--- src/rtl/seven_seg_pkg.sv ---
// Shared types and constants for the seven-segment scan controller.
package seven_seg_pkg;

    typedef logic [3:0] bcd_t;
    typedef logic [6:0] seg_t;

    localparam seg_t SEG_BLANK = 7'b0;

    typedef enum logic {
        BLANK,
        ON
    } scan_state_t;

endpackage

--- src/rtl/seven_segments_decoder.sv ---
// BCD to seven-segment decoder, active-high, gfedcba order (bit 0 = a).
// Codes 10..15 produce a dark digit.
module seven_segments_decoder
    import seven_seg_pkg::*;
(
    input  bcd_t digit,
    output seg_t segments
);

    // Pure lookup; no state
    always_comb begin
        segments = SEG_BLANK;
        case (digit)
            4'd0:    segments = 7'h3F;
            4'd1:    segments = 7'h06;
            4'd2:    segments = 7'h5B;
            4'd3:    segments = 7'h4F;
            4'd4:    segments = 7'h66;
            4'd5:    segments = 7'h6D;
            4'd6:    segments = 7'h7D;
            4'd7:    segments = 7'h07;
            4'd8:    segments = 7'h7F;
            4'd9:    segments = 7'h6F;
            default: segments = SEG_BLANK;
        endcase
    end

endmodule

--- src/rtl/seven_seg_scan_ctrl.sv ---
// Time-multiplexed scan controller for a common-anode seven-segment display.
// One shared decoder, blank interval at the start of every digit slot, and a
// shadow/display double buffer swapped only at frame boundaries (no tearing).
// Optional macro LEADING_ZERO_BLANK_EN: darkens leading zeros (digit 0 always
// shown); the mask is computed at buffer load and stored with the buffer.
module seven_seg_scan_ctrl
    import seven_seg_pkg::*;
#(
    parameter int NUM_DIGITS   = 4,
    parameter int SLOT_CYCLES  = 50000,
    parameter int BLANK_CYCLES = 500
) (
    input  logic                    clk,
    input  logic                    rst,
    input  logic                    en,
    input  logic                    load_valid,
    output logic                    load_ready,
    input  logic [4*NUM_DIGITS-1:0] load_data,
    output logic [NUM_DIGITS-1:0]   an_n,
    output seg_t                    seg,
    output logic                    frame_done
);

    localparam int CNTW = $clog2(SLOT_CYCLES);
    localparam int IDXW = $clog2(NUM_DIGITS);
    localparam logic [CNTW-1:0] BLANK_LAST = CNTW'(BLANK_CYCLES - 1);
    localparam logic [CNTW-1:0] SLOT_LAST  = CNTW'(SLOT_CYCLES - 1);
    localparam logic [IDXW-1:0] IDX_LAST   = IDXW'(NUM_DIGITS - 1);

    scan_state_t            state, state_nx;
    logic [CNTW-1:0]        cnt, cnt_nx;
    logic [IDXW-1:0]        idx, idx_nx;
    logic                   boundary;

    bcd_t [NUM_DIGITS-1:0]  disp_buf, shadow;
    logic                   pending;
    logic                   xfer, apply;

    bcd_t                   cur_digit;
    seg_t                   dec_seg;
    logic                   digit_blank;

`ifdef LEADING_ZERO_BLANK_EN
    logic [NUM_DIGITS-1:0]  lz_mask;

    // Digit k (k>0) is a leading zero when it and every digit above it are 0
    function automatic logic [NUM_DIGITS-1:0] lz_of(input bcd_t [NUM_DIGITS-1:0] d);
        logic [NUM_DIGITS-1:0] m;
        logic                  zero_above;
        m          = '0;
        zero_above = 1'b1;
        for (int k = NUM_DIGITS - 1; k >= 1; k--) begin
            zero_above = zero_above & (d[k] == 4'd0);
            m[k]       = zero_above;
        end
        return m;
    endfunction
`endif

    // Scan state, slot counter and digit index registers
    always_ff @(posedge clk) begin
        if (rst) begin
            state <= BLANK;
            cnt   <= '0;
            idx   <= '0;
        end else begin
            state <= state_nx;
            cnt   <= cnt_nx;
            idx   <= idx_nx;
        end
    end

    // Next-state: blank/on sequencing per slot, digit advance, frame boundary
    always_comb begin
        state_nx = state;
        cnt_nx   = cnt;
        idx_nx   = idx;
        boundary = 1'b0;
        if (!en) begin
            state_nx = BLANK;
            cnt_nx   = '0;
            idx_nx   = '0;
        end else begin
            cnt_nx = (cnt == SLOT_LAST) ? '0 : cnt + 1'b1;
            case (state)
                BLANK: if (cnt == BLANK_LAST) state_nx = ON;
                ON: begin
                    if (cnt == SLOT_LAST) begin
                        state_nx = BLANK;
                        idx_nx   = (idx == IDX_LAST) ? '0 : idx + 1'b1;
                        boundary = (idx == IDX_LAST);
                    end
                end
                default: state_nx = BLANK;
            endcase
        end
    end

    assign frame_done = boundary & ~rst;
    assign load_ready = ~pending;
    assign xfer       = load_valid & ~pending;
    // While scanning, swap only at the frame edge; while idle, swap at once
    assign apply      = pending & (boundary | ~en);

    // Shadow capture on handshake, display buffer swap at the frame boundary
    always_ff @(posedge clk) begin
        if (rst) begin
            shadow   <= '0;
            disp_buf <= '0;
            pending  <= 1'b0;
`ifdef LEADING_ZERO_BLANK_EN
            lz_mask  <= lz_of('0);
`endif
        end else if (xfer) begin
            shadow  <= load_data;
            pending <= 1'b1;
        end else if (apply) begin
            disp_buf <= shadow;
            pending  <= 1'b0;
`ifdef LEADING_ZERO_BLANK_EN
            lz_mask  <= lz_of(shadow);
`endif
        end
    end

    assign cur_digit = disp_buf[idx];

    seven_segments_decoder u_dec (
        .digit    (cur_digit),
        .segments (dec_seg)
    );

`ifdef LEADING_ZERO_BLANK_EN
    assign digit_blank = (cur_digit > 4'd9) | lz_mask[idx];
`else
    assign digit_blank = (cur_digit > 4'd9);
`endif

    // Registered drive; en gates it so disabling darkens on the next edge
    always_ff @(posedge clk) begin
        if (rst) begin
            an_n <= '1;
            seg  <= SEG_BLANK;
        end else if (en && state == ON) begin
            an_n <= ~(NUM_DIGITS'(1) << idx);
            seg  <= digit_blank ? SEG_BLANK : dec_seg;
        end else begin
            an_n <= '1;
            seg  <= SEG_BLANK;
        end
    end

endmodule

--- config.mk ---
export PLATFORM = ihp-sg13g2
export DESIGN_NAME = seven_seg_scan_ctrl
export DESIGN_NICKNAME = d
export VERILOG_FILES = /design/src/rtl/seven_seg_pkg.sv /design/src/rtl/seven_segments_decoder.sv /design/src/rtl/seven_seg_scan_ctrl.sv
export SDC_FILE = /design/constraint.sdc
export NUM_CORES = 1
export LEC_CHECK = 0
export ABC_CLOCK_PERIOD_IN_PS = 1700
export BUFFER_PORTS_ARGS = -buffer_cell sg13g2_buf_4
export CAP_MARGIN = 20
export CORE_ASPECT_RATIO = 0.7
export CORE_MARGIN = 20
export CORE_UTILIZATION = 40
export DETAILED_ROUTE_END_ITERATION = 7
export PLACE_DENSITY = 0.71
export REMOVE_ABC_BUFFERS = 1
export SYNTH_ARGS = -nofsm -noshare
export SYNTH_HDL_FRONTEND = slang
export SYNTH_SLANG_ARGS = --single-unit
--- constraint.sdc ---
create_clock -name clk -period 1.7 [get_ports clk]
set_input_delay 0.425 -clock clk [delete_from_list [all_inputs] [get_ports clk]]
set_output_delay 0.425 -clock clk [all_outputs]
set_load 0.02 [all_outputs]
After elaboration in Yosys (flattened, before gate mapping)
Memories as Yosys holds them, arrays and structs flattened. A register that Yosys moved wholly into a read port is not among the register bits.
Index checks and enable logic that the tools add are counted.
{"block": "totals", "ramBits": 0, "mem_bits_ro": 112, "output_inout_bits": 13, "register_bits": 56, "latchBits": 0, "elab_cells": 52, "inputBits": 20, "mem_count": 1}
{"block": "classes", "mul": 0, "order_cmp": 2, "n_bitwise": 11, "mux": 11, "n_reduce_logical": 8, "div": 0, "n_addsub": 2, "shift": 1, "eq_ne": 3}
{"name": "(no name shown)", "depth": 16, "width": 7, "read_ports": 1, "rd_clocked_by_memory_dff": 1, "write_ports": 0, "line": "seven_segments_decoder.sv:13", "text": "case (digit)"}
{"cell": "$add 16x1->16 const B", "n": 1}
{"cell": "$eq 16x16->1 const B", "n": 1}
{"cell": "$eq 16x9->1 const B", "n": 1}
{"cell": "$bmux 4 s2", "n": 1}
{"cell": "$mux 1", "n": 7}
{"cell": "$not 1->1", "n": 6}
{"cell": "$reduce_or 3->1", "n": 2}
{"cell": "$gt 4x4->1 const B", "n": 1}
{"cell": "$mux 4", "n": 1}
{"cell": "$not 4->4", "n": 1}
{"cell": "$reduce_and 2->1", "n": 2}
{"cell": "$reduce_or 2->1", "n": 2}
{"cell": "$shl 1x2->4 const A", "n": 1}
{"cell": "$and 1x1->1", "n": 3}
{"cell": "$lt 2x3->1 const B", "n": 1}
{"cell": "$add 2x1->2 const B", "n": 1}
{"cell": "$eq 2x2->1 const B", "n": 1}
{"cell": "$mux 2", "n": 1}
{"cell": "$pmux 1 s2", "n": 1}
{"cell": "$reduce_bool 2->1", "n": 1}
{"cell": "$logic_and 1x1->1", "n": 1}
{"cell": "$or 1x1->1", "n": 1}

Depth between registers and ports, before layout
Gate-level depths: netlist of run 1.
{"block": "logic_depth", "word_depth": 8, "mapped_depth": 7, "mapped_depth_nobuf": 5}

Cells and area by module
From an unflattened synthesis of run 1, not the netlist that was laid out.
{"block": "unflattened", "hier_cells": 391, "hier_area_um2": 6284.4}
{"module": "seven_seg_scan_ctrl", "instances": 1, "area_per_inst_um2": 6032.3, "cells_each": 367, "seq_area_each_um2": 3086.3}
{"module": "seven_segments_decoder", "instances": 1, "area_per_inst_um2": 252.2, "cells_each": 24, "seq_area_each_um2": 0.0}

Worst setup path after synthesis of run 1
OpenSTA, ideal clock, no wires.
{"block": "synth_path", "path_type": "register to output", "start": "reg cnt[10]", "end": "out frame_done", "required_ns": 1.275, "path_slack_ns": 0.356, "stages_incl_launch_ff": 5, "path_buffers": 0, "arrival_time_ns": 0.919, "path_cell_list": "dfrbpq_1 > nor4_2 > nand4_1 > nor4_2 > and4_1"}
{"block": "synth_between", "elab_chain_cells": 5}
{"item": "start, declared", "line": "seven_seg_scan_ctrl.sv:31", "text": "logic [CNTW-1:0] cnt, cnt_nx;"}
{"item": "start signal, assigned", "line": "seven_seg_scan_ctrl.sv:68", "text": "cnt <= cnt_nx;"}
{"item": "$eq 16x16->1", "line": "seven_seg_scan_ctrl.sv:88", "text": "if (cnt == SLOT_LAST) begin"}
{"item": "$mux 1", "line": "seven_seg_scan_ctrl.sv:88"}
{"item": "$mux 1", "line": "seven_seg_scan_ctrl.sv:85", "text": "case (state)"}
{"item": "$mux 1", "line": "seven_seg_scan_ctrl.sv:79", "text": "if (!en) begin"}
{"item": "$and 1x1->1", "line": "seven_seg_scan_ctrl.sv:99", "text": "assign frame_done = boundary & ~rst;"}
{"item": "end, declared", "line": "seven_seg_scan_ctrl.sv:21", "text": "output logic frame_done"}
No other way between the ends.

Final worst setup path of run 1
{"block": "layout_path", "start": "reg cnt[13]", "end": "out frame_done"}
The elaborated chain is that of the path after synthesis.

==> metrics.md, run 1 <==
| Metric | Value |
|---|---|
| Worst slew margin relative to its limit | 80.2% |
| Clock transition at path regs | ~30 ps |
| WHS Endpoint | pending |
| Antenna viol nets, final | 0 |
| Failing checks | max-fanout violations, negative setup slack |
| Tapcells inserted | 0 |
| Crit path capture type | output pin |
| Max stage delay on crit path | 230 ps |
| Vias in the first global route | about 2.4k |
| First-pass GRT wire length | 14.5 mm |
| Vias per cell | 5.22 |
| Setup violators final | 1 |
| Worst hold path depth | 2 |
| Worst Hold Class | primary input to register |
| Initial Util | 41.9% |
| WHS | 288 ps |
| Fillers | 716 |
| Flops & latches, synth | between 60 and 70 |
| Outcome | finished, violations left |
| Skew-Pair Late Insertion Delay | 290 ps |
| Crit path DAT | approximately 1400 ps |
| F_max | approximately 560 MHz |
| R2R depth | 7 |
| CTS Buf Count | 17 |
| Final worst slack | -96.4 ps |
| Critical path class | register to output pin |
| Pin count of the biggest net entering global routing | 17 |
| HPWL after DPL | 6.71 mm |
| CTS Sinks | 63 |
| N_diodes | 0 |
| Fin crit period | roughly 1800 ps |
| DR pass1 iterations | 4 |
| Clock Skew | between 6 and 7 ps |
| Average cell area after synthesis | 18.4 um^2 |
| Final #Nets | 446 |
| CP Buf/Inv Count | 1 |
| Area Overhead vs Synth | 31.5% |
| Crit share post-route | 106% |
| Drc violations | 0 |
| Port bufs | 32 |
| RSZ-0062 raised after global routing | yes |
| Worst-Margin Slew | 496 ps |
| Total core area | about 13,000 um^2 |
| Pins over their fanout limit | 1 |
| Die area | 25,000 um^2 |
| Hold Fails Final Rpt | 0 |
| Htree depth | 4 |
| Crit path cell chain | nor4_2 > nand4_1 > nor4_2 > and4_1 > buf_8 |
| Synth unique cells | 30 |
| Worst R2R End | disp_buf[2] |
| Syn Inst Count | roughly 300 |
| RR Startpoint | cnt[13] |
| Final Util | 55.1% |
| Total GRT Usage | 5.15% |
| Power per Cell Area | 562 nW/um^2 |
| Via count | approximately 2.2k |
| Synth area leader | dfrbpq_1 |
| Ys flop type | dfrbpq_1 |
| Total number of yosys warnings | 1 |
| Die Y | 139 um |
| Top cell type's share of synthesized area | a little under three fifths |
| Die extent in x | 181 um |
| Avg WL per Cell | 21.0 um |
| Hold Crit Start | rst |
| Row count | 25 |
| Clk root buf | buf_8 |
| Proportion of layout cells with a drive suffix above 1 | 15.1% |
| Initial antenna violation count | 0 |
| # Max-Cap Violations | 0 |
| Area taken by flip-flops and latches | 3090 um^2 |
| Sequential area share after synthesis | 55.6% |
| Clock Path Buffers | 2 |
| CTS tree | done |
| R2R Setup Slk | 130 ps |
| Static Leak | between 400 and 500 nW |
| Initial DRC count | 104 |
| Total grt overflow | 0 |
| Peak supply drop | 0.00455 V |
| Multi-input combinational cell area | between 2000 and 2500 um^2 |
| Crit path max-delay family | simple AND/OR/NAND/NOR gates |
| CP max FO | 3 |
| Boundary Pins | 33 |
| Top cells by area, synth | dfrbpq_1 (56%), nand2_1 (6.3%), nor2b_1 (5.7%), mux2_1 (4.3%), a21oi_1 (3.9%) |
| Max-slew violation count | 0 |
| Mapped cell area | 5550 um^2 |
| Routed WL | 8.94 mm |
| Setup crit start kind | register |
| Final GP Congestion | 0.494 |
| Slowest CP cell | and4_1 |
| Crit path top cell by count | nor4_2 |
| Required @ worst endpoint | 1270 ps |
## report_power, final
group          switching [mW]  internal, mW
clock                   0.517          1.41
combinational          0.0704        0.0643
sequential             0.0100          2.03
## area by class of cell
| cell class | instances | share of cell area, % |
|---|---|---|
| tie cells | 63 | 6.27 |
| inverters | 12 | 0.896 |
| clock inverters | 1 | 0.0746 |
| flip-flops and latches | 63 | 42.4 |
| multi-input cells | 213 | 30.8 |
| clock buffers | 17 | 10.3 |
| repair buffers | 56 | 9.23 |
## flip-flops by register name, summed over array words and instances, names as in the netlist
name      count
cnt          16
disp_buf     16
shadow       16
seg           7
an_n          4
idx           2
pending       1
state         1
## synth_stat cells (all sizes together) (6+ instances only)
cell type and n:
a21oi 24, buf 13, dfrbpq 63, inv 12, mux2 16, nand2 48, nand2b 6, nand3 6
nor2 27, nor2b 35, nor4 6, xnor2 10, xor2 7
## cells in the final DEF, fill, tap and decap left out
| cell type | count |
|---|---|
| inv_1 | 13 |
| dfrbpq_1 | 59 |
| o21ai_1 | 5 |
| tiehi | 63 |
| xor2_1 | 7 |
| buf_4 | 32 |
| or2_1 | 2 |
| nor4_2 | 3 |
| dfrbpq_2 | 4 |
| nor2_1 | 27 |
| and2_1 | 1 |
| buf_16 | 16 |
| mux2_1 | 13 |
| nand3_1 | 6 |
| buf_1 | 21 |
| mux4_1 | 4 |
| and4_1 | 2 |
| xnor2_1 | 10 |
| nor3_1 | 3 |
| a22oi_1 | 2 |
| and3_1 | 3 |
| buf_8 | 3 |
| nand2b_1 | 5 |
| mux2_2 | 3 |
| nor2b_2 | 1 |
| nand4_1 | 5 |
| nand2_1 | 48 |
| nor4_1 | 3 |
| nor2b_1 | 34 |
| nand2b_2 | 1 |
| or4_1 | 1 |
| a21oi_1 | 24 |
| buf_2 | 1 |
## repair_timing
item                                    4_1_cts  5_1_grt
pin swaps                                     4        4
endpoints found under the setup margin        1        9
setup buffers                                 4        2
gates resized for setup                       4        2
endpoints found under the hold margin         0        0
hold buffers                                  0        0
## worst reg2reg max path, delay by kind of cell, from the launching register on
family | cells | stage delay, ps
AOI/OAI and AO/OA | 1 | 240
buffers and inverters | 2 | 320
DFF | 1 | 200
muxes | 1 | 140
and+or+nand+nor | 3 | 550
## routing by layer
layer   vias to the layer above  global-route usage, %  wire length, um
Metal3                       25                   8.67             4160
Metal2                      951                   12.2             4640
Metal5                        -                      0                0
Metal1                     1241                      -                -
Metal4                        0                  0.126              127
## kinds of logic (layout without fill, tap and decap cells)
| group | count (synthesis) | in the layout | synth area share [%] |
|---|---|---|---|
| buffers and inverters | 25 | 86 | 3.76 |
| other | 1 | 63 | 0.131 |
| xor gates and xnor gates | 17 | 17 | 4.45 |
| muxes | 20 | 20 | 8.08 |
| and+or+nand+nor | 145 | 145 | 22.8 |
| DFF | 63 | 63 | 55.6 |
| AOI/OAI and AO/OA | 31 | 31 | 5.13 |
## how the worst max path moves through the flow
stage,slack [ps],end,from,cells past startpoint
6_report,-100,frame_done,cnt[13],5
5_1_grt,-170,frame_done,cnt[13],5
4_1_cts,-120,frame_done,cnt[12],5
3_5_place_dp,130,frame_done,cnt[10],5
3_3_place_gp,190,frame_done,cnt[10],5
2_1_floorplan,230,disp_buf[12],cnt[10],5
## stage by stage
step                setup slack (ps)  total power [mW]  setup TNS, ps  instance area, um^2  instances
floorplan                        226              2.13              0                 5850        351
global placement                 194              2.19              0                 6470        401
detailed placement               126              2.19              0                 6470        401
CTS                             -120              4.13           -120                 7270        423
global route                    -168              4.21           -168                 7290        425
finish                         -96.4              4.10          -96.4                 7290        425
Power figures use the tool's default switching activity.
==> inputs of run 2 (changes only) <==
--- a/config.mk
+++ b/config.mk
@@ -6,13 +6,13 @@
 export NUM_CORES = 1
 export LEC_CHECK = 0
 export ABC_CLOCK_PERIOD_IN_PS = 1700
-export BUFFER_PORTS_ARGS = -buffer_cell sg13g2_buf_4
 export CAP_MARGIN = 20
 export CORE_ASPECT_RATIO = 0.7
 export CORE_MARGIN = 20
 export CORE_UTILIZATION = 40
 export DETAILED_ROUTE_END_ITERATION = 7
-export PLACE_DENSITY = 0.71
+export DONT_BUFFER_PORTS = 1
+export PLACE_DENSITY = 0.68
 export REMOVE_ABC_BUFFERS = 1
 export SYNTH_ARGS = -nofsm -noshare
 export SYNTH_HDL_FRONTEND = slang
==> run 2 against run 1 <==
The flow finishes with violations (max-fanout violations). Cell area decreased by 7.0%. Sequential cell count unchanged. Setup slack improved by 160 ps. Critical path depth decreased by 1. Critical path type unchanged. Clock power about the same. Largest cell class unchanged. Combinational power decreased by 31%. Sequential share of layout area increased by 3.2 points. Register-to-register slack got worse by 20 ps. Cell count decreased by 8.0%. Clock skew decreased by 3.1 ps.
==> metrics.md, run 2 (synthesized netlist as in run 1, its figures left out) <==
| Metric | Value |
|---|---|
| Gate power share | under 10% |
| Vias in the first global route | 2,277 |
| DRT Metal2 WL | 4.37 mm |
| RSZ-0062 raised after global routing | yes |
| Total GRT Usage | 4.87% |
| Setup crit start kind | register |
| Skew-Pair Late Insertion Delay | 290 ps |
| Required @ worst endpoint | between 1000 and 1500 ps |
| Max stage delay on crit path | 240 ps |
| Htree depth | 4 |
| Vias per cell | about 5.5 |
| Final GP Congestion | between 0.4 and 0.5 |
| Critical path class | register to output pin |
| Initial DRC count | just under 90 |
| Placed cell area | between 5000 and 6000 um^2 |
| CP max FO | 4 |
| Worst hold path depth | 1 |
| Cell area after layout | about 6800 um^2 |
| Clock transition at path regs | 30 ps |
| Antenna viol nets, final | 0 |
| Pre-CTS setup slack | around 200 ps |
| Boundary Pins | 33 |
| Tapcells inserted | 0 |
| Avg WL per Cell | about 22 um |
| Clk root buf | buf_8 |
| Peak supply drop | 0.0305 V |
| Initial Util | 41.9% |
| Outcome | finished, violations left |
| Worst slew margin relative to its limit | 88.8% |
| Port bufs | 0 |
| F_max | 611 MHz |
| Top flop regs | cnt (16), disp_buf (16), shadow (16) |
| CTS Sinks | 63 |
| Clock Skew | 3.60 ps |
| Metal3 wire length | 4.04 mm |
| Die extent in x | roughly 180 um |
| Failing checks | max-fanout violations |
| Row count | 25 |
| Clk pwr share | 47.6% |
| Via count | approximately 2.2k |
| CP Buf/Inv Count | 0 |
| Fin crit period | 1640 ps |
| # Max-Cap Violations | 0 |
| Fillers | ~740 |
| CTS Buf Count | 17 |
| Proportion of layout cells with a drive suffix above 1 | 7.67% |
| Static Leak | 442 nW |
| Total core area | between 10,000 and 15,000 um^2 |
| Sequential power share | 50.1% |
| Area Overhead vs Synth | 22.3% |
| Crit path capture type | output pin |
| Multi-input combinational cell area | approximately 2200 um^2 |
| Cts hold-fix bufs | 0 |
| R2R depth | 11 |
| Worst Hold Class | primary input to register |
| CTS tree | done |
| Commonest non-fill, non-tap cell in the layout | tiehi |
| Routed WL | 8.49 mm |
| Setup violators final | 0 |
| Switching power | 0.596 mW |
| Crit path DAT | 1210 ps |
| First-pass GRT wire length | about 14 mm |
| Clock Path Buffers | 2 |
| Max-slew violation count | 0 |
| Switching part of the total power | 14.6% |
| Slowest CP cell | and4_2 |
| Metal4 Wirelength | 85 um |
| Crit path max-delay family | simple AND/OR/NAND/NOR gates |
| Crit path top cell by count | nor4_2 |
| Drc violations | 0 |
| Pins over their fanout limit | 1 |
| N_diodes | 0 |
| P_int | 3.48 mW |
| Hold Fails Final Rpt | 0 |
| Crit. path cell count | 4 |
| Initial antenna violation count | 0 |
| Total grt overflow | 0 |
| Pin count of the biggest net entering global routing | 52 |
| Crit share post-route | slightly below 100% |
| Worst-Margin Slew | 281 ps |
| Final #Nets | a little over 400 |
| Die Y | 139 um |
| Area taken by flip-flops and latches | 3090 um^2 |
| Crit path cell chain | nor4_2 > nand4_1 > nor4_2 > and4_2 |
| Power per Cell Area | between 600 and 700 nW/um^2 |
| Final worst slack | 62.8 ps |
| HPWL after DPL | 6.14 mm |
| DR pass1 iterations | 4 |
| Die area | ~25,000 um^2 |
| Commonest cells after routing, fill and taps aside | tiehi (63), dfrbpq_1 (59), nand2_1 (48) |
==> run 2: power groups by stage <==
stage / combinational (mW) / sequential (mW) / clock, mW
after floorplan: 0.0724 / 2.05 / 0
after global placement: 0.0880 / 2.06 / 0
after detailed placement: 0.0895 / 2.06 / 0
after CTS: 0.0898 / 2.04 / 1.96
after global routing: 0.105 / 2.04 / 2.03
final: 0.0926 / 2.04 / 1.94
==> run 2: layer usage <==
layer	GRT usage, %	share of wire (%)	up-vias
Metal2	11.6	51	959
Metal1	-	-	1172
Metal4	0	1.0	0
Metal3	8.29	48	22
Metal5	0	0	-
==> run 2: worst paths after layout <==
path	startpoint	to	slack [ps]
worst max-delay path	cnt[11]	frame_done	60
worst min-delay path	rst	shadow[14]	190
worst max register to register	cnt[11]	disp_buf[12]	110
worst min register to register	shadow[14]	shadow[14]	290
==> run 2: cell type report <==
cell class | count | area share [%]
timing repair buffer | 22 | 2.46
multi-input combinational | 213 | 33.1
clock buffer | 17 | 11.0
inverter | 12 | 0.963
tie | 63 | 6.74
clock inverter | 1 | 0.0802
sequential | 63 | 45.6
==> run 2: per-stage QoR <==
stage / setup TNS [ps] / hold slack [ps] / power, mW / utilization (%) / std cells
2_1_floorplan: 0 / 269 / 2.13 / - / 351
3_5_place_dp: 0 / 285 / 2.15 / 44.8 / 362
3_3_place_gp: 0 / 280 / 2.15 / 44.8 / 362
4_1_cts: 0 / 187 / 4.10 / 50.8 / 385
5_1_grt: -20.8 / 194 / 4.17 / 51.2 / 391
6_report: 0 / 189 / 4.07 / 51.2 / 391
==> run 2: timing repair <==
action | CTS | global route
endpoints found under the setup margin | 1 | 16
pin swaps | 4 | 4
resized for setup | 3 | 2
endpoints found under the hold margin | 0 | 0
setup buffers | 5 | 6
